===== config.mk =====
export PLATFORM = asap7
export DESIGN_NAME = mem_op_sequencer_flat
export DESIGN_NICKNAME = d
export VERILOG_FILES = /design/src/rtl/mem_op_sequencer_if.sv /design/src/rtl/mem_op_sequencer.sv /design/src/flat_wrapper.sv
export SDC_FILE = /design/constraint.sdc
export NUM_CORES = 1
export LEC_CHECK = 0
export BUFFER_PORTS_ARGS = -buffer_cell BUFx4_ASAP7_75t_R
export CAP_MARGIN = 5
export CORE_ASPECT_RATIO = 0.6
export CORE_UTILIZATION = 40
export CORNER = TC
export CTS_BUF_LIST = BUFx8_ASAP7_75t_R
export CTS_CLUSTER_DIAMETER = 50
export DETAILED_ROUTE_END_ITERATION = 8
export GPL_TIMING_DRIVEN = 0
export PLACE_DENSITY = 0.73
export SLEW_MARGIN = 10
export SYNTH_ARGS = -nofsm -noshare
export SYNTH_HDL_FRONTEND = slang
export SYNTH_SLANG_ARGS = --single-unit

===== constraint.sdc =====
# times in ps, capacitances in fF
create_clock -name clk -period 310 [get_ports clk]
set_input_delay 46.5 -clock clk [delete_from_list [all_inputs] [get_ports clk]]
set_output_delay 46.5 -clock clk [all_outputs]
set_load 5 [all_outputs]

===== src/rtl/mem_op_sequencer_if.sv =====
// Command, response, memory and operator signals of the memory/operator sequencer.
// slave = sequencer side, master = command issuer plus memory/operator environment.
interface mem_op_sequencer_if;
   logic        cmd_valid;
   logic        cmd_ready;
   logic [2:0]  cmd_a_addr;
   logic [2:0]  cmd_b_addr;
   logic [2:0]  cmd_c_addr;
   logic        cmd_or_mode;
   logic        rsp_valid;
   logic        rsp_ready;
   logic [31:0] rsp_data;
   logic [2:0]  mem_addr;
   logic [31:0] mem_wdata;
   logic        mem_we;
   logic [31:0] mem_rdata;
   logic [31:0] op_a;
   logic [31:0] op_b;
   logic        op_mode;
   logic [31:0] op_c;

   modport slave (
      input  cmd_valid, cmd_a_addr, cmd_b_addr, cmd_c_addr, cmd_or_mode,
      input  rsp_ready, mem_rdata, op_c,
      output cmd_ready, rsp_valid, rsp_data,
      output mem_addr, mem_wdata, mem_we, op_a, op_b, op_mode
   );

   modport master (
      output cmd_valid, cmd_a_addr, cmd_b_addr, cmd_c_addr, cmd_or_mode,
      output rsp_ready, mem_rdata, op_c,
      input  cmd_ready, rsp_valid, rsp_data,
      input  mem_addr, mem_wdata, mem_we, op_a, op_b, op_mode
   );
endinterface


===== src/rtl/mem_op_sequencer.sv =====
// Single-command sequencer: reads two operands from the 8x32 memory, runs the
// registered AND/OR unit, writes the result back and returns it on the response channel.
//
// state | meaning
// IDLE  | cmd_ready=1, waiting for a command
// RD_A  | mem_addr=a address, operand A captured at edge
// RD_B  | mem_addr=b address, operand B captured at edge
// EXEC  | operands stable, operator registers op_c at edge
// WB    | op_c written to c address, latched into rsp_data
// RSP   | rsp_valid=1 until rsp_ready
module mem_op_sequencer (
   input  logic                 clk,
   input  logic                 rst,
   mem_op_sequencer_if.slave    bus,
   output logic                 busy,
   output logic [7:0]           done_count
);
   localparam logic [2:0] ST_IDLE = 3'd0;
   localparam logic [2:0] ST_RD_A = 3'd1;
   localparam logic [2:0] ST_RD_B = 3'd2;
   localparam logic [2:0] ST_EXEC = 3'd3;
   localparam logic [2:0] ST_WB   = 3'd4;
   localparam logic [2:0] ST_RSP  = 3'd5;

   logic [2:0]  state;
   logic [2:0]  state_nxt;
   logic [2:0]  a_addr_q;
   logic [2:0]  b_addr_q;
   logic [2:0]  c_addr_q;
   logic        mode_q;
   logic [31:0] a_q;
   logic [31:0] b_q;
   logic [31:0] rsp_data_q;

   always_comb begin
      state_nxt = state;
      case (state)
         ST_IDLE: if (bus.cmd_valid) state_nxt = ST_RD_A;
         ST_RD_A: state_nxt = ST_RD_B;
         ST_RD_B: state_nxt = ST_EXEC;
         ST_EXEC: state_nxt = ST_WB;
         ST_WB:   state_nxt = ST_RSP;
         ST_RSP:  if (bus.rsp_ready) state_nxt = ST_IDLE;
         default: state_nxt = ST_IDLE;
      endcase
   end

   always_ff @(posedge clk or negedge rst) begin
      if (!rst) begin
         state      <= ST_IDLE;
         a_addr_q   <= 3'd0;
         b_addr_q   <= 3'd0;
         c_addr_q   <= 3'd0;
         mode_q     <= 1'b0;
         a_q        <= 32'd0;
         b_q        <= 32'd0;
         rsp_data_q <= 32'd0;
         done_count <= 8'd0;
      end else begin
         state <= state_nxt;
         case (state)
            ST_IDLE: begin
               if (bus.cmd_valid) begin
                  a_addr_q <= bus.cmd_a_addr;
                  b_addr_q <= bus.cmd_b_addr;
                  c_addr_q <= bus.cmd_c_addr;
                  mode_q   <= bus.cmd_or_mode;
               end
            end
            ST_RD_A: a_q <= bus.mem_rdata;
            ST_RD_B: b_q <= bus.mem_rdata;
            ST_WB:   rsp_data_q <= bus.op_c;
            ST_RSP:  if (bus.rsp_ready) done_count <= done_count + 8'd1;
            default: ;
         endcase
      end
   end

   // Address defaults to operand A outside the read/write states.
   always_comb begin
      bus.mem_addr = a_addr_q;
      case (state)
         ST_RD_B: bus.mem_addr = b_addr_q;
         ST_WB:   bus.mem_addr = c_addr_q;
         default: bus.mem_addr = a_addr_q;
      endcase
   end

   assign bus.cmd_ready = (state == ST_IDLE);
   assign bus.rsp_valid = (state == ST_RSP);
   assign bus.rsp_data  = rsp_data_q;
   assign bus.mem_wdata = bus.op_c;
   assign bus.mem_we    = (state == ST_WB);
   assign bus.op_a      = a_q;
   assign bus.op_b      = b_q;
   assign bus.op_mode   = mode_q;
   assign busy          = (state != ST_IDLE);
endmodule


===== src/flat_wrapper.sv =====
// flat-port wrapper written by rule: the top's interface ports become plain ports
module mem_op_sequencer_flat 
  (clk, rst, busy, done_count, bus_cmd_valid, bus_cmd_a_addr, bus_cmd_b_addr, bus_cmd_c_addr, bus_cmd_or_mode, bus_rsp_ready, bus_mem_rdata, bus_op_c, bus_cmd_ready, bus_rsp_valid, bus_rsp_data, bus_mem_addr, bus_mem_wdata, bus_mem_we, bus_op_a, bus_op_b, bus_op_mode);
  mem_op_sequencer_if bus_i ();
  input  logic clk;
  input  logic rst;
  output logic busy;
  output logic [7:0] done_count;
  input wire logic [$bits(bus_i.cmd_valid)-1:0] bus_cmd_valid;
  input wire logic [$bits(bus_i.cmd_a_addr)-1:0] bus_cmd_a_addr;
  input wire logic [$bits(bus_i.cmd_b_addr)-1:0] bus_cmd_b_addr;
  input wire logic [$bits(bus_i.cmd_c_addr)-1:0] bus_cmd_c_addr;
  input wire logic [$bits(bus_i.cmd_or_mode)-1:0] bus_cmd_or_mode;
  input wire logic [$bits(bus_i.rsp_ready)-1:0] bus_rsp_ready;
  input wire logic [$bits(bus_i.mem_rdata)-1:0] bus_mem_rdata;
  input wire logic [$bits(bus_i.op_c)-1:0] bus_op_c;
  output wire logic [$bits(bus_i.cmd_ready)-1:0] bus_cmd_ready;
  output wire logic [$bits(bus_i.rsp_valid)-1:0] bus_rsp_valid;
  output wire logic [$bits(bus_i.rsp_data)-1:0] bus_rsp_data;
  output wire logic [$bits(bus_i.mem_addr)-1:0] bus_mem_addr;
  output wire logic [$bits(bus_i.mem_wdata)-1:0] bus_mem_wdata;
  output wire logic [$bits(bus_i.mem_we)-1:0] bus_mem_we;
  output wire logic [$bits(bus_i.op_a)-1:0] bus_op_a;
  output wire logic [$bits(bus_i.op_b)-1:0] bus_op_b;
  output wire logic [$bits(bus_i.op_mode)-1:0] bus_op_mode;
  assign bus_i.cmd_valid = bus_cmd_valid;
  assign bus_i.cmd_a_addr = bus_cmd_a_addr;
  assign bus_i.cmd_b_addr = bus_cmd_b_addr;
  assign bus_i.cmd_c_addr = bus_cmd_c_addr;
  assign bus_i.cmd_or_mode = bus_cmd_or_mode;
  assign bus_i.rsp_ready = bus_rsp_ready;
  assign bus_i.mem_rdata = bus_mem_rdata;
  assign bus_i.op_c = bus_op_c;
  assign bus_cmd_ready = bus_i.cmd_ready;
  assign bus_rsp_valid = bus_i.rsp_valid;
  assign bus_rsp_data = bus_i.rsp_data;
  assign bus_mem_addr = bus_i.mem_addr;
  assign bus_mem_wdata = bus_i.mem_wdata;
  assign bus_mem_we = bus_i.mem_we;
  assign bus_op_a = bus_i.op_a;
  assign bus_op_b = bus_i.op_b;
  assign bus_op_mode = bus_i.op_mode;
  mem_op_sequencer u_core (.clk(clk), .rst(rst), .bus(bus_i), .busy(busy), .done_count(done_count));
endmodule

===== asap7_excerpts/config.mk =====
# From asap7/config.mk (excerpt)
# A value set with ?= is a default, which the design's own settings replace.
export DONT_USE_CELLS          = *x1p*_ASAP7* *xp*_ASAP7*
export DONT_USE_CELLS          += SDF* ICG*
export PLACE_DENSITY ?= 0.60
export MIN_ROUTING_LAYER       ?= M2
export MIN_CLK_ROUTING_LAYER   ?= M4
export MAX_ROUTING_LAYER       ?= M7

===== asap7_excerpts/tech.lef =====
# From asap7/lef/asap7_tech_1x_201209.lef (excerpt)
LAYER M1
  TYPE ROUTING ;
  DIRECTION VERTICAL ;
  PITCH 0.036 ;
  WIDTH 0.018 ;
END M1
LAYER M2
  TYPE ROUTING ;
  DIRECTION HORIZONTAL ;
  WIDTH 0.018 ;
  PITCH 0.045 0.036 ;
END M2
LAYER M3
  TYPE ROUTING ;
  DIRECTION VERTICAL ;
  PITCH 0.036 ;
  WIDTH 0.018 ;
END M3
LAYER M4
  TYPE ROUTING ;
  DIRECTION HORIZONTAL ;
  PITCH 0.048 ;
  WIDTH 0.024 ;
END M4
LAYER M5
  TYPE ROUTING ;
  DIRECTION VERTICAL ;
  PITCH 0.048 ;
  WIDTH 0.024 ;
END M5
LAYER M6
  TYPE ROUTING ;
  DIRECTION HORIZONTAL ;
  PITCH 0.064 ;
  WIDTH 0.032 ;
END M6
LAYER M7
  TYPE ROUTING ;
  DIRECTION VERTICAL ;
  PITCH 0.064 ;
  WIDTH 0.032 ;
  TYPE ROUTING ;
  DIRECTION VERTICAL ;
END M7
# From asap7/lef/asap7sc7p5t_28_R_1x_220121a.lef (excerpt)
SITE asap7sc7p5t
  CLASS CORE ;
  SIZE 0.054 BY 0.270 ;
END asap7sc7p5t

===== asap7_excerpts/setRC.tcl =====
# From asap7/setRC.tcl (excerpt)
# Resistance in kohm and capacitance in fF, per um of wire. Final timing uses extracted values instead.
set_layer_rc -layer M2 -resistance 4.62311E-02 -capacitance 1.84542E-01
set_layer_rc -layer M3 -resistance 3.63251E-02 -capacitance 1.53955E-01
set_layer_rc -layer M4 -resistance 2.03083E-02 -capacitance 1.89434E-01
set_layer_rc -layer M5 -resistance 1.93005E-02 -capacitance 1.71593E-01
set_layer_rc -layer M6 -resistance 1.18619E-02 -capacitance 1.76146E-01
set_layer_rc -layer M7 -resistance 1.25311E-02 -capacitance 1.47030E-01
set_wire_rc -signal -resistance 3.23151E-02 -capacitance 1.73323E-01
set_wire_rc -clock -resistance 5.13971E-02 -capacitance 1.44549E-01

===== asap7_excerpts/cells.lib =====
/* Excerpt of the cell library that the flow read, with its values unchanged. Cells: for some kinds
   of gate, the type with the most instances after synthesis (run 1). It also covers part of the
   worst setup path after synthesis (run 1). Some of that path's arcs have their delay table, with
   only the index points near the path's slews and loads. Where several tables fit an arc's edges,
   the slowest sets its delay; tables that set no delay on this path are left out. Units and nominal
   conditions, the same in each file, are given once. Everything else is left out. */
/* asap7/lib/NLDM/asap7sc7p5t_AO_RVT_TT_nldm_211120.lib.gz */
library (asap7sc7p5t_AO_RVT_TT_nldm_211120) {
  delay_model : table_lookup;
  capacitive_load_unit (1,ff);
  leakage_power_unit : "1pW";
  time_unit : "1ps";
  voltage_unit : "1V";
  nom_temperature : 25;
  nom_voltage : 0.7;
  operating_conditions (PVT_0P7V_25C) {
    process : 1;
    temperature : 25;
    voltage : 0.7;
  }
  cell (AO21x1_ASAP7_75t_R) {
    area : 0.08748;
    leakage_power () {
      value : 121.333;
    }
    pin (Y) {
      direction : output;
      function : "(A1 * A2) + (B)";
    }
    pin (A1) {
      direction : input;
      capacitance : 0.556025;
      rise_capacitance : 0.556025;
      fall_capacitance : 0.547479;
    }
    pin (A2) {
      direction : input;
      capacitance : 0.57002;
      rise_capacitance : 0.57002;
      fall_capacitance : 0.56961;
    }
    pin (B) {
      direction : input;
      capacitance : 0.570737;
      rise_capacitance : 0.56451;
      fall_capacitance : 0.570737;
    }
  }
}
/* asap7/lib/NLDM/asap7sc7p5t_INVBUF_RVT_TT_nldm_220122.lib.gz */
library (asap7sc7p5t_INVBUF_RVT_TT_nldm_211120) {
  lu_table_template (delay_template_7x7_x1) {
    variable_1 : input_net_transition;
    variable_2 : total_output_net_capacitance;
  }
  cell (BUFx2_ASAP7_75t_R) {
    area : 0.0729;
    leakage_power () {
      value : 136.426;
    }
    pin (Y) {
      direction : output;
      function : "A";
    }
    pin (A) {
      direction : input;
      capacitance : 0.534279;
      rise_capacitance : 0.534279;
      fall_capacitance : 0.53423;
    }
  }
  cell (BUFx3_ASAP7_75t_R) {
    area : 0.08748;
    pin (Y) {
      direction : output;
      function : "A";
      timing () {
        related_pin : "A";
        timing_sense : positive_unate;
        timing_type : combinational;
        cell_fall (delay_template_7x7_x1) {
          index_1 ("10, 20");
          index_2 ("2.88, 5.76, 11.52");
          values ( \
            "20.5664, 24.3236, 30.9962", \
            "24.2364, 27.9728, 34.4761" \
          );
        }
      }
    }
    pin (A) {
      direction : input;
      capacitance : 0.62959;
      rise_capacitance : 0.62959;
      fall_capacitance : 0.629566;
    }
  }
  cell (INVx1_ASAP7_75t_R) {
    area : 0.04374;
    leakage_power () {
      value : 51.1588;
    }
    pin (Y) {
      direction : output;
      function : "!A";
    }
    pin (A) {
      direction : input;
      capacitance : 0.619928;
      rise_capacitance : 0.619928;
      fall_capacitance : 0.619647;
    }
  }
  cell (INVx3_ASAP7_75t_R) {
    area : 0.0729;
    pin (Y) {
      direction : output;
      function : "!A";
      timing () {
        related_pin : "A";
        timing_sense : negative_unate;
        timing_type : combinational;
        cell_fall (delay_template_7x7_x1) {
          index_1 ("40, 80");
          index_2 ("1.44, 2.88");
          values ( \
            "10.9016, 14.5221", \
            "14.0775, 19.1248" \
          );
        }
      }
    }
    pin (A) {
      direction : input;
      capacitance : 1.76686;
      rise_capacitance : 1.76574;
      fall_capacitance : 1.76686;
    }
  }
}
/* asap7/lib/NLDM/asap7sc7p5t_SEQ_RVT_TT_nldm_220123.lib */
library (asap7sc7p5t_SEQ_RVT_TT_nldm_220123) {
  lu_table_template (delay_template_7x7) {
    variable_1 : input_net_transition;
    variable_2 : total_output_net_capacitance;
  }
  cell (DFFASRHQNx1_ASAP7_75t_R) {
    area : 0.37908;
    leakage_power () {
      value : 288.555;
    }
    pin (QN) {
      direction : output;
      function : "IQN";
      timing () {
        related_pin : "CLK";
        timing_sense : non_unate;
        timing_type : rising_edge;
        cell_rise (delay_template_7x7) {
          index_1 ("5, 10");
          index_2 ("2.88, 5.76, 11.52");
          values ( \
            "65.0016, 79.1087, 103.387", \
            "66.7304, 80.8384, 105.117" \
          );
        }
      }
    }
    pin (CLK) {
      direction : input;
      capacitance : 0.462899;
      rise_capacitance : 0.462899;
      fall_capacitance : 0.461096;
    }
    pin (D) {
      direction : input;
      capacitance : 0.561679;
      rise_capacitance : 0.561679;
      fall_capacitance : 0.558755;
    }
    pin (RESETN) {
      direction : input;
      capacitance : 0.73979;
      rise_capacitance : 0.73979;
      fall_capacitance : 0.737324;
    }
    pin (SETN) {
      direction : input;
      capacitance : 1.07945;
      rise_capacitance : 1.07724;
      fall_capacitance : 1.07945;
    }
    ff (IQN,IQNN) {
      clear : "!SETN";
      clocked_on : "CLK";
      next_state : "!D";
      preset : "!RESETN";
    }
  }
}
/* asap7/lib/NLDM/asap7sc7p5t_SIMPLE_RVT_TT_nldm_211120.lib.gz */
library (asap7sc7p5t_SIMPLE_RVT_TT_nldm_211120) {
  lu_table_template (delay_template_7x7_x1) {
    variable_1 : input_net_transition;
    variable_2 : total_output_net_capacitance;
  }
  cell (AND2x2_ASAP7_75t_R) {
    area : 0.08748;
    leakage_power () {
      value : 149.786;
    }
    pin (Y) {
      direction : output;
      function : "(A * B)";
    }
    pin (A) {
      direction : input;
      capacitance : 0.483326;
      rise_capacitance : 0.483326;
      fall_capacitance : 0.470103;
    }
    pin (B) {
      direction : input;
      capacitance : 0.526322;
      rise_capacitance : 0.526025;
      fall_capacitance : 0.526322;
    }
  }
  cell (OR5x1_ASAP7_75t_R) {
    area : 0.11664;
    pin (Y) {
      direction : output;
      function : "(A) + (B) + (C) + (D) + (E)";
      timing () {
        related_pin : "C";
        timing_sense : positive_unate;
        timing_type : combinational;
        cell_fall (delay_template_7x7_x1) {
          index_1 ("10, 20");
          index_2 ("0.72, 1.44");
          values ( \
            "44.1317, 48.6544", \
            "46.1618, 50.6988" \
          );
        }
      }
    }
    pin (A) {
      direction : input;
      capacitance : 0.516661;
      rise_capacitance : 0.516661;
      fall_capacitance : 0.515297;
    }
    pin (B) {
      direction : input;
      capacitance : 0.469667;
      rise_capacitance : 0.458156;
      fall_capacitance : 0.469667;
    }
    pin (C) {
      direction : input;
      capacitance : 0.468006;
      rise_capacitance : 0.456165;
      fall_capacitance : 0.468006;
    }
    pin (D) {
      direction : input;
      capacitance : 0.468636;
      rise_capacitance : 0.457041;
      fall_capacitance : 0.468636;
    }
    pin (E) {
      direction : input;
      capacitance : 0.505944;
      rise_capacitance : 0.493509;
      fall_capacitance : 0.505944;
    }
  }
  cell (XNOR2x1_ASAP7_75t_R) {
    area : 0.17496;
    pin (Y) {
      direction : output;
      function : "(A * B) + (!A * !B)";
      timing () {
        related_pin : "B";
        timing_sense : negative_unate;
        timing_type : combinational;
        when : "!A";
        cell_rise (delay_template_7x7_x1) {
          index_1 ("20, 40");
          index_2 ("0.72, 1.44");
          values ( \
            "13.9732, 17.0987", \
            "17.5456, 21.2578" \
          );
        }
      }
    }
    pin (A) {
      direction : input;
      capacitance : 1.51956;
      rise_capacitance : 1.48636;
      fall_capacitance : 1.51956;
    }
    pin (B) {
      direction : input;
      capacitance : 1.51635;
      rise_capacitance : 1.50544;
      fall_capacitance : 1.51635;
    }
  }
}

# Yosys cells after proc, flatten, opt, wreduce, memory -nomap -nowiden
# Cells that the tools add are included.
# W data, S select, Z words.
op_classes:
  n_addsub: 1
  eq_ne: 7
  mux: 4
  n_reduce_logical: 5
op_table:
  columns: ["op", "count"]
  rows:
  - ["$pmux W3 S6", 1]
  - ["$add A8 B1 Y8 const B", 1]
  - ["$eq A3 B2 Y1 const B", 2]
  - ["$eq A3 B3 Y1 const B", 2]
  - ["$mux W3", 2]
  - ["$pmux W3 S2", 1]
  - ["$reduce_and A2 Y1", 3]
  - ["$ne A2 B2 Y1 const B", 2]
  - ["$eq A3 B1 Y1 const B", 1]
  - ["$logic_not A3 Y1", 1]
  - ["$reduce_bool A3 Y1", 1]
word_totals:
  ff_bits: 117
  in_bits: 78
  output_inout_bits: 144
  elab_cells: 26

# Depth between registers and ports, before layout
# Gate-level depths: netlist (run 1).
logic_depth:
  word_depth: 3
  ltp_mapped: 7
  ltp_nobuf: 5

# Worst setup path before layout (run 1)
# OpenSTA, ideal clock, no wires.
synth_path:
  path_kind: "flip-flop to flip-flop"
  start: "register u_core.state[1]"
  end: "register u_core.done_count[5]"
  setup_time_ps: 27.9
  arrival_time_ps: 226.7
  t_required_ps: 282.1
  path_slack_ps: 55.4
  stages_incl_launch_ff: 6
  n_path_buf: 1
  synth_period_minus_slack_ps: 254.6
  path_cell_list: "DFFASRHQNx1 INVx3 OR5x1 BUFx3 OR5x1 XNOR2x1"
synth_between:
  elab_chain_len: 2
synth_rtl:
  columns: ["item", "line", "text"]
  rows:
  - ["start, declared", "mem_op_sequencer.sv:25", "logic [2:0] state;"]
  - ["start signal, assigned", "mem_op_sequencer.sv:60", "state <= state_nxt;"]
  - ["$eq A3 B3 Y1", "mem_op_sequencer.sv:61", "case (state)"]
  - ["$reduce_and A2 Y1 (no source line)", null, null]
  - ["end signal, assigned", "mem_op_sequencer.sv:73", "ST_RSP: if (bus.rsp_ready) done_count <= done_count + 8'd1;"]
  - ["end, declared", "mem_op_sequencer.sv:16", "output logic [7:0] done_count"]
# Every way passes these cells.
# A chain may end at the register's enable or synchronous reset.

# Worst setup path after layout (run 1)
layout_path:
  start: "register u_core.state[2]"
  end: "output bus_mem_addr[1]"
layout_between:
  elab_chain_len: 2
  word_cells_on_any_way: 3
  classes_between: "eq/ne: 2; mux: 1"
layout_rtl:
  columns: ["item", "line", "text"]
  rows:
  - ["$eq A3 B3 Y1 / $eq A3 B2 Y1 (equally long branches)", "mem_op_sequencer.sv:82", "case (state)"]
  - ["$pmux W3 S2 *", "mem_op_sequencer.sv:82", null]
  - ["end, declared", "flat_wrapper.sv:20", "output wire logic [$bits(bus_i.mem_addr)-1:0] bus_mem_addr;"]
# Mark *: on every way between the ends. The rest lies on a longest branch, timed or not.

# The excerpt's cells in the synthesized netlist (run 1)
synth_cell_usage:
  columns: ["cell_type", "count", "total_area_um2"]
  rows:
  - ["DFFASRHQNx1", 117, 44.352]
  - ["INVx1", 109, 4.768]
  - ["AO21x1", 108, 9.448]
  - ["AND2x2", 66, 5.774]
  - ["BUFx2", 47, 3.426]
  - ["BUFx3", 8, 0.700]
  - ["XNOR2x1", 3, 0.525]
  - ["OR5x1", 2, 0.233]
  - ["INVx3", 2, 0.146]
  - ["other types (13)", 74, 7.100]
  - ["all cells", 536, 76.472]

# Cell delays on the worst setup path before layout (run 1)
# OpenSTA, ideal clock, no wires.
synth_launch:
  path_kind: "flip-flop to flip-flop"
  launch_clk_at_ps: 0.0
synth_arcs:
  columns: ["cell_type", "arc", "edge_in_out", "in_slew_ps", "fanout", "load_fF", "arc_delay_ps", "out_arrival_ps"]
  rows:
  - ["DFFASRHQNx1", "CLK->QN", "rise->rise", 0.0, 7, 5.11, 74.2, 74.2]
  - ["INVx3", "A->Y", "rise->fall", 57.8, 5, 2.59, 15.7, 89.9]
  - ["OR5x1", "C->Y", "fall->fall", 17.8, 1, 0.63, 45.1, 135.0]
  - ["BUFx3", "A->Y", "fall->fall", 15.7, 8, 4.99, 25.4, 160.4]
  - ["OR5x1", "E->Y", "fall->fall", 15.9, 1, 1.52, 52.5, 213.0]
  - ["XNOR2x1", "B->Y", "fall->rise", 22.6, 1, 0.56, 13.7, 226.7]
synth_path_end:
  arrival_time_ps: 226.7
  t_required_ps: 282.1
  path_slack_ps: 55.4

==> metrics.yaml, run 1 <==
worst_setup_path:
  cp_data_arrival_time_ps: 269
  r2r_cells: 6
  r2r-end: "u_core.done_count[5]"
  worstPathMaxFanout: 7
  timing.rr.start: "u_core.state[1]"
  ff2ff_setup_slack_ps: 43
  worstPathRequired_ps: 264
  critPathLaunchType: "register"
  end_kind: "primary output"
  crit_path_start: "u_core.state[2]"
  setup.worst_path.end: "bus_mem_addr[1]"
  critPathKind: "register to primary output"
cts:
  clkTransAtPathRegs_ps: 17
  insertion_delay_ps: 63
  hold_buffers: 0
  cts_sinks: 117
  clk_path_buf_depth: 2
  htreeDepth: 4
  cts_buffers: 17
  cts_root_buf: "BUFx8"
  cts_tree: "built"
power:
  power_leakage_nw: 86.2
  vdd_ir_drop_max_v: 0.00713
  power_density_nw_per_um2: 25100
timing:
  clock_skew_ps: 4.32
  rsz0062_at_grt: "yes"
  worst_pin_slew_ps: 129
  min_period_ps: 316
  finalSetupViolations: 3
  hold_ws_ps: -2.60
  min_period_over_period: 1.02
  drv_slew: 0
  relSlewSlack: 0.597
  fmax_mhz: 3170
  fin_ws_ps: -5.87
  hold_viol: 8
yosys:
  syn-instance-count: 536
  ys_seq_area_frac: 0.580
  synth_cell_type_count: 22
  synth_area_um2: 76.5
  syn-mean-instance-area_um2: 0.143
  ys_ff_latch: 117
  yosysWarningCount: 1
routing:
  drtAntennaViolNets: 0
  wire_per_inst_um: 1.88
  via_per_inst: 6.02
  drc: 0
  vias: 5959
  drt_first_pass_iters: 4
  drt_wl_total_um: 1860
  drt_iter0_drc: 122
layout:
  antennaDiodeCount: 0
  num-fill-cells: 1017
  area_growth_pct: 46.9
  layout-drive-gt1-share: 0.436
  multiInputGateArea_um2: 23.0
  register_area_um2: 44.4
  layout.nets: 977
global_route:
  overflow: 0
  grt_max_degree: 118
  track_usage: 0.0902
  grt_pass1_wl_um: 2850
  grt_pass1_vias: 5533
die:
  boundaryPins: 222
  start_util: 0.408
  die_y_um: 12.7
  core-area_um2: 188
  rows: 39
  die-area_um2: 252
  die_width_um: 19.9
place:
  hpwl_um: 1390
  pre_cts_slack_ps: 19.1
  gp_congestion: 0.535
  port_buffers: 221
outcome:
  violations: "negative hold slack, negative setup slack"
  outcome: "finished with violations"
hold_path:
  hp-class: "primary input to asynchronous set/reset pin"
job:
  maxCapViolations: 0
-- logic make-up after synthesis --
family                    Yosys count  share of synthesized area
AOI/OAI and AO/OA                 119                      0.141
xor gates and xnor gates            6                     0.0132
buffers and inverters             167                      0.120
DFF                               117                      0.580
other                               1                   0.000572
and+or+nand+nor                   126                      0.146
-- how the worst min path moves through the flow --
stage	end	depth (start not counted)
after floorplan	u_core.a_addr_q[0]	0
after global placement	u_core.done_count[7]	2
after detailed placement	u_core.done_count[7]	2
after CTS	u_core.bus.op_a[24]	2
after global routing	u_core.bus.op_b[24]	1
final	u_core.bus.op_b[24]	1
-- per-stage QoR --
| step | utilization | power, W | TNS [ps] | area, µm² | instances |
|---|---|---|---|---|---|
| after CTS | 0.595 | 0.00283 | -15.5 | 112 | 988 |
| after global routing | 0.599 | 0.00292 | -47.5 | 112 | 990 |
| after global placement | 0.567 | 0.00237 | 0 | 106 | 951 |
| after detailed placement | 0.567 | 0.00238 | 0 | 106 | 951 |
| after floorplan | - | 0.00187 | 0 | 81.5 | 652 |
| final | 0.599 | 0.00282 | -17.5 | 112 | 990 |
-- flip-flops by register name, indices dropped and copies added, names as in the netlist --
| register | count |
|---|---|
| u_core.bus.op_b | 32 |
| u_core.bus.op_mode | 1 |
| u_core.c_addr_q | 3 |
| u_core.a_addr_q | 3 |
| u_core.bus.rsp_data | 32 |
| u_core.bus.op_a | 32 |
| u_core.state | 3 |
| u_core.done_count | 8 |
| u_core.b_addr_q | 3 |
-- critical path: stages (launching register included) --
cell	delay, ps
DFFASRHQNx1	64
BUFx3	26
OR3x1	31
BUFx6f	24
OA22x2	27
OAI21x1	9
BUFx6f	23
-- where the power goes --
group	internal [W]	switching, W	leakage (nW)
clock network	0.000218	0.000200	5.77
logic	0.000706	0.000844	60.6
registers	0.000735	0.000112	19.8
-- layout make-up --
type	instances	share of cell area
flip-flops and latches	117	0.395
well taps	78	0.0202
multi-input cells	251	0.205
clock buffers	18	0.0280
clock inverters	14	0.0130
plain buffers	55	0.0374
repair buffers	229	0.212
inverters	111	0.0441
tie cells	117	0.0455
-- routing by layer --
metal / global-route usage / vias to the layer above / wire (µm)
M1: - / 2201 / -
M2: 0.225 / 3197 / 742
M3: 0.143 / 431 / 736
M4: 0.0509 / 130 / 278
M5: 0.0360 / 0 / 102
M6: 0 / 0 / 0
M7: 0 / - / 0
-- synth_stat cells, drive strengths merged --
| cell type | number | area, µm² |
|---|---|---|
| DFFASRHQN | 117 | 44.4 |
| INV | 111 | 4.91 |
| AO21 | 108 | 9.45 |
| AND2 | 66 | 5.77 |
| BUF | 56 | 4.24 |
| NOR2 | 42 | 3.67 |
| XNOR2 | 6 | 1.01 |
| AND3 | 5 | 0.437 |
| OAI21 | 4 | 0.467 |
| OR3 | 4 | 0.350 |
| OR4 | 4 | 0.408 |
| OA21 | 3 | 0.306 |
| OA22 | 3 | 0.437 |
| OR2 | 2 | 0.175 |
| OR5 | 2 | 0.233 |
| NAND2 | 1 | 0.0875 |
| OA211 | 1 | 0.117 |
| TIEHI | 1 | 0.0437 |
-- repair_timing --
item	CTS	global route
cloned	0	0
gates resized for setup	11	2
setup buffers	6	0
pin swaps	2	0
endpoints found under the setup margin	4	4
-- placed cells by master, fill, tap and decap left out, types with 3 or more instances in the layout --
| cell | synthesis | layout |
|---|---|---|
| OAI21x1 | 4 | 4 |
| INVx2 | 0 | 3 |
| AND3x1 | 5 | 5 |
| NOR2x1 | 42 | 42 |
| BUFx3 | 8 | 14 |
| AO21x1 | 108 | 108 |
| BUFx2 | 47 | 46 |
| DFFASRHQNx1 | 117 | 117 |
| BUFx4 | 0 | 217 |
| AND2x2 | 66 | 66 |
| OA22x2 | 3 | 3 |
| BUFx6f | 0 | 4 |
| OR4x1 | 4 | 4 |
| XNOR2x1 | 3 | 3 |
| TIEHIx1 | 1 | 117 |
| INVx4 | 0 | 4 |
| BUFx8 | 0 | 18 |
| XNOR2x2 | 3 | 3 |
| INVx1 | 109 | 108 |
| OA21x2 | 3 | 3 |
| OR3x1 | 4 | 4 |
| INVx3 | 2 | 3 |
| INVx5 | 0 | 5 |
(Power assumes the default switching activity.)
==> run 2: changes to the inputs <==
--- a/config.mk
+++ b/config.mk
@@ -8,13 +8,13 @@
 export BUFFER_PORTS_ARGS = -buffer_cell BUFx4_ASAP7_75t_R
 export CAP_MARGIN = 5
 export CORE_ASPECT_RATIO = 0.6
-export CORE_UTILIZATION = 40
+export CORE_UTILIZATION = 30
 export CORNER = TC
 export CTS_BUF_LIST = BUFx8_ASAP7_75t_R
 export CTS_CLUSTER_DIAMETER = 50
 export DETAILED_ROUTE_END_ITERATION = 8
 export GPL_TIMING_DRIVEN = 0
-export PLACE_DENSITY = 0.73
+export PLACE_DENSITY = 0.6
 export SLEW_MARGIN = 10
 export SYNTH_ARGS = -nofsm -noshare
 export SYNTH_HDL_FRONTEND = slang
==> metrics.yaml, run 2 (synthesis results as in run 1) <==
job:
  maxCapViolations: 0  # unchanged
worst_setup_path:
  cp_data_arrival_time_ps: 266  # -3 ps
  cp_slowest_cell: "DFFASRHQNx1"
  worstPathRequired_ps: 264  # about the same
  r2r_cells: 7  # +1
  crit_path_max_incr_delay_ps: 73  # +9 ps
  cpMostUsedCell: "BUFx6f"
  critPathLaunchType: "register"
  ff2ff_setup_slack_ps: 27  # -16 ps
  timing.rr.start: "u_core.state[1]"
  worstPathMaxFanout: 7  # unchanged
  critPathKind: "register to primary output"
  r2r-end: "u_core.done_count[5]"
  end_kind: "primary output"
  path_cells: "INVx3 > OR3x1 > BUFx6f > OA22x2 > OAI21x1 > BUFx6f"
layout:
  final_cells: 1004  # +1.4%
  final_util: 0.451  # -0.148
  area_growth_pct: 47.4
  antennaDiodeCount: 0  # unchanged
  layout.nets: 980  # +0.31%
  final_cell_mix: "BUFx4 (217), DFFASRHQNx1 (117), TIEHIx1 (117)"
  layout_commonest_cell: "BUFx4"
  layout-drive-gt1-share: 0.438  # +0.00123
place:
  hpwl_um: 1470  # +5.3%
  post-place-cells: 965  # +1.5%
  gp_congestion: 0.550  # +2.7%
  port_buffers: 221  # unchanged
routing:
  drtAntennaViolNets: 0  # unchanged
  wire_per_inst_um: 1.92  # +2.2%
  drt_first_pass_iters: 2  # -2
  drt_iter0_drc: 121  # -0.82%
  drt_wl_total_um: 1930  # +3.6%
  drc: 0  # unchanged
  vias: 5836  # -2.1%
  via_per_inst: 5.81  # -3.4%
timing:
  fmax_mhz: 3200  # +1.0%
  finalSetupViolations: 3  # unchanged
  drv_slew: 0  # unchanged
  min_period_ps: 313  # -3.28 ps
  min_period_over_period: 1.01  # -0.0106
  worst_pin_slew_ps: 82.6  # -46.3 ps
  rsz0062_at_grt: "yes"
  relSlewSlack: 0.742  # +0.145
  clock_skew_ps: 3.79  # -0.531 ps
  fin_ws_ps: -2.59  # +3.28 ps
  hold_viol: 0  # -8
  setup_tns_ps: -6.81  # +10.7 ps
cts:
  clk_path_buf_depth: 2  # unchanged
  cts_buffers: 17  # unchanged
  insertion_delay_ps: 62  # about the same
  cts_tree: "built"
  clkTransAtPathRegs_ps: 15  # about the same
  htreeDepth: 4  # unchanged
  cts_sinks: 117  # unchanged
  cts_root_buf: "BUFx8"
hold_path:
  hold_start: "bus_cmd_or_mode"
  hold-path-cell-count: 2
  hp-class: "primary input to register"
  holdPathEnd: "u_core.bus.op_mode"
power:
  p_total_w: 0.00279  # -0.74%
  vdd_ir_drop_max_v: 0.00576  # -19%
  power_leakage_nw: 86.4  # +0.28%
  power_density_nw_per_um2: 24800  # -1.0%
die:
  core-area_um2: 250  # +33%
  rows: 45  # +15%
  boundaryPins: 222  # unchanged
  start_util: 0.306  # -0.102
  die_width_um: 22.6  # +14%
  die_y_um: 14.4  # +13%
  die-area_um2: 325  # +29%
global_route:
  overflow: 0  # unchanged
  track_usage: 0.0722  # -0.0181
  grt_pass1_wl_um: 2900  # +1.8%
  grt_max_degree: 54  # -54%
  grt_pass1_vias: 5383  # -2.7%
outcome:
  outcome: "finished with violations"
  violations: "negative setup slack"
run 2: cell count changes in the layout (fill, tap and decap cells not counted), sizes merged:
cell,change
BUF,+4
INV,-1
CKINVDC,-1
run 2: where the power goes:
group          switching [W]  internal [W]
Combinational       0.000841      0.000711
Clock               0.000178      0.000217
Sequential          0.000112      0.000735
Total                0.00113       0.00166
run 2: repair_timing:
action                     in CTS  in global routing
setup buffers                   5                  2
gates cloned                    0                  0
setup endpoints to repair       4                  4
hold buffers                    1                  1
hold endpoints to repair       15                  2
resized for setup              14                  0
pin swaps                       4                  0
run 2: final cells by class:
| cell class | count | area [µm²] |
|---|---|---|
| repair buffers | 232 | 24.3 |
| plain buffers | 55 | 4.26 |
| fillers | 1323 | 137 |
| multi-input cells | 251 | 23.0 |
| inverters | 111 | 4.94 |
| flip-flops and latches | 117 | 44.4 |
| clock buffers | 19 | 3.32 |
| tie cells | 117 | 5.12 |
| well taps | 90 | 2.62 |
| clock inverters | 12 | 0.758 |
run 2: per-layer routing:
metal,vias up,track usage,routed length [µm]
M1,2206,-,-
M2,3094,0.179,840
M3,383,0.108,738
M4,151,0.0453,237
M5,2,0.0301,110
M6,0,0,0
M7,-,0,0
run 2: worst max-delay path, delay by kind of cell (launching register included):
kind                   cells  cell delay [ps]
AND/OR/NAND/NOR            1               33
flip-flops                 1               73
AO/OA/AOI/OAI              2               37
buffers and inverters      3               59
run 2: through the flow:
stage / area [µm²] / setup WS [ps] / hold slack (ps)
floorplan: 81.5 / 55.4 / 25.3
global placement: 107 / 16.7 / 66.3
detailed placement: 108 / 15.9 / 56.9
CTS: 112 / -6.62 / 1.46
global route: 113 / -14.7 / 6.88
finish: 113 / -2.59 / 11.7
run 2: worst max path at each step:
stage                    startpoint              endpoint  depth (start not counted)
finish              u_core.state[1]       bus_mem_addr[1]                          6
global route        u_core.state[1]       bus_mem_addr[1]                          6
CTS                 u_core.state[1]       bus_mem_addr[1]                          6
detailed placement  u_core.state[0]            bus_mem_we                          6
global placement    u_core.state[2]       bus_mem_addr[1]                          6
floorplan           u_core.state[1]  u_core.done_count[5]                          5
==> run 3: changes to the inputs <==
--- a/config.mk
+++ b/config.mk
@@ -8,14 +8,13 @@
 export BUFFER_PORTS_ARGS = -buffer_cell BUFx4_ASAP7_75t_R
 export CAP_MARGIN = 5
 export CORE_ASPECT_RATIO = 0.6
-export CORE_UTILIZATION = 30
+export CORE_UTILIZATION = 46
 export CORNER = TC
 export CTS_BUF_LIST = BUFx8_ASAP7_75t_R
 export CTS_CLUSTER_DIAMETER = 50
 export DETAILED_ROUTE_END_ITERATION = 8
 export GPL_TIMING_DRIVEN = 0
-export PLACE_DENSITY = 0.6
-export SLEW_MARGIN = 10
+export PLACE_DENSITY = 0.81
 export SYNTH_ARGS = -nofsm -noshare
 export SYNTH_HDL_FRONTEND = slang
 export SYNTH_SLANG_ARGS = --single-unit
==> metrics.yaml, run 3 (synthesis results as in run 1) <==
outcome:
  outcome: "finished with violations"
  violations: "negative setup slack"
layout:
  final_util: 0.696  # +0.245
  layout.nets: 979  # -0.10%
  antennaDiodeCount: 0  # unchanged
  num-fill-cells: 869  # -34%
  layout_commonest_cell: "BUFx4"
  final_cell_mix: "BUFx4 (217), DFFASRHQNx1 (117), TIEHIx1 (117)"
  final_cells: 986  # -1.8%
  area_growth_pct: 46.6
  layout-drive-gt1-share: 0.435  # -0.00219
cts:
  cts_buffers: 17  # unchanged
  cts_root_buf: "BUFx8"
  htreeDepth: 4  # unchanged
  cts_sinks: 117  # unchanged
  cts_tree: "built"
  clkTransAtPathRegs_ps: 17  # about the same
  insertion_delay_ps: 62  # about the same
  clk_path_buf_depth: 2  # unchanged
worst_setup_path:
  critPathBufInv: 3  # unchanged
  critPathKind: "register to primary output"
  cpMostUsedCell: "BUFx6f"
  cp_data_arrival_time_ps: 270  # +4 ps
  critPathLaunchType: "register"
  worstPathMaxFanout: 7  # unchanged
  path_cells: "INVx3 > OR3x1 > BUFx6f > OA22x2 > OAI21x1 > BUFx6f"
  end_kind: "primary output"
  worstPathRequired_ps: 264  # about the same
  cp_slowest_cell: "DFFASRHQNx1"
  crit_family: "flip-flops"
  crit_path_max_incr_delay_ps: 79  # +6 ps
place:
  hpwl_um: 1400  # -4.7%
  pre_cts_slack_ps: 20.5  # +4.54 ps
  gp_congestion: 0.554  # +0.73%
  post-place-cells: 945  # -2.1%
  port_buffers: 221  # unchanged
routing:
  drtAntennaViolNets: 0  # unchanged
  wire_per_inst_um: 1.82  # -5.4%
  drt_first_pass_iters: 2  # unchanged
  drt_wl_total_um: 1790  # -7.1%
  drc: 0  # unchanged
  via_per_inst: 5.96  # +2.6%
  vias: 5881  # +0.77%
  drt_iter0_drc: 176  # +45%
die:
  die_width_um: 18.6  # -18%
  core-area_um2: 161  # -36%
  start_util: 0.475  # +0.169
  die-area_um2: 223  # -31%
  boundaryPins: 222  # unchanged
  die_y_um: 12.0  # -17%
  rows: 36  # -20%
job:
  maxCapViolations: 0  # unchanged
timing:
  clock_skew_ps: 4.05  # +0.258 ps
  worst_pin_slew_ps: 82.8  # +0.160 ps
  min_period_over_period: 1.02  # +0.0119
  drv_slew: 0  # unchanged
  finalSetupViolations: 3  # unchanged
  fmax_mhz: 3160  # -1.2%
  relSlewSlack: 0.741  # about the same
  fin_ws_ps: -6.29  # -3.70 ps
  hold_viol: 0  # unchanged
  min_period_ps: 316  # +3.70 ps
  rsz0062_at_grt: "yes"
hold_path:
  hp-class: "primary input to asynchronous set/reset pin"
global_route:
  grtUsagem3: 0.170  # +0.0619
  overflow: 0  # unchanged
  track_usage: 0.0985  # +0.0263
  grt_pass1_vias: 5646  # +4.9%
  m2_usage: 0.234  # +0.0543
  grt_pass1_wl_um: 2830  # -2.2%
  grt_max_degree: 118  # +120%
  busiest_layer: "M2"
  gr-usage-m4: 0.0484  # +0.00315
power:
  power_leakage_nw: 86.3  # -0.13%
  vdd_ir_drop_max_v: 0.0113  # +96%
  p_total_w: 0.00280  # +0.12%
  power_density_nw_per_um2: 25000  # +0.65%
-- run 3: changes by cell type in the layout (fill, tap and decap cells not counted) --
cell	delta
INVx2	-6
INVx5	+4
INVx1	+2
INVx3	+2
BUFx16f	+1
BUFx2	-1
BUFx24	-1
BUFx8	-1
-- run 3: area by class of cell --
cell class | instances | area [µm²] | area share
Buffer | 55 | 4.26 | 0.0380
Clock buffer | 18 | 3.15 | 0.0281
Clock inverter | 14 | 1.06 | 0.00950
Inverter | 111 | 4.93 | 0.0440
Multi-Input combinational cell | 251 | 23.0 | 0.205
Sequential cell | 117 | 44.4 | 0.396
Tap cell | 72 | 2.10 | 0.0187
Tie cell | 117 | 5.12 | 0.0457
Timing Repair Buffer | 231 | 24.1 | 0.215
-- run 3: metal layers --
metal  routed length (µm)  up-vias
M2                    662     3045
M4                    254      154
M3                    758      478
M5                    114        0
M6                      0        0
M1                      -     2204
M7                      0        -
-- run 3: where the power goes --
part	leakage [nW]	internal, W	switching [W]
clock network	5.45	0.000214	0.000188
registers	19.8	0.000735	0.000113
logic	61.1	0.000711	0.000838
-- run 3: per-stage QoR --
step	hold WS, ps	setup TNS, ps	area (µm²)
2_1_floorplan	25.3	0	81.5
3_3_place_gp	66.5	0	106
3_5_place_dp	66.8	0	106
4_1_cts	11.8	-26.3	111
5_1_grt	7.45	-46.3	112
6_report	6.50	-17.8	112
-- run 3: timing repair --
item / 4_1_cts / 5_1_grt
pin swaps: 4 / 0
endpoints found under the setup margin: 4 / 4
hold endpoints to repair: 0 / 10
hold buffers: 0 / 1
resized for setup: 12 / 1
setup buffers: 5 / 2
-- run 3: path summary, 6_finish.rpt --
kind / end / start / slack (ps) / cells past startpoint
min in group clk: u_core.bus.op_a[15] / bus_mem_rdata[15] / 12 / 2
hold / removal: u_core.bus.rsp_data[17] / rst / 6 / 2
setup reg to reg: u_core.done_count[5] / u_core.state[1] / 17 / 7
hold reg to reg: u_core.done_count[7] / u_core.done_count[7] / 66 / 2
setup / recovery: bus_mem_addr[2] / u_core.state[1] / -6 / 6
max in group asynchronous: u_core.bus.op_a[17] / rst / 207 / 3
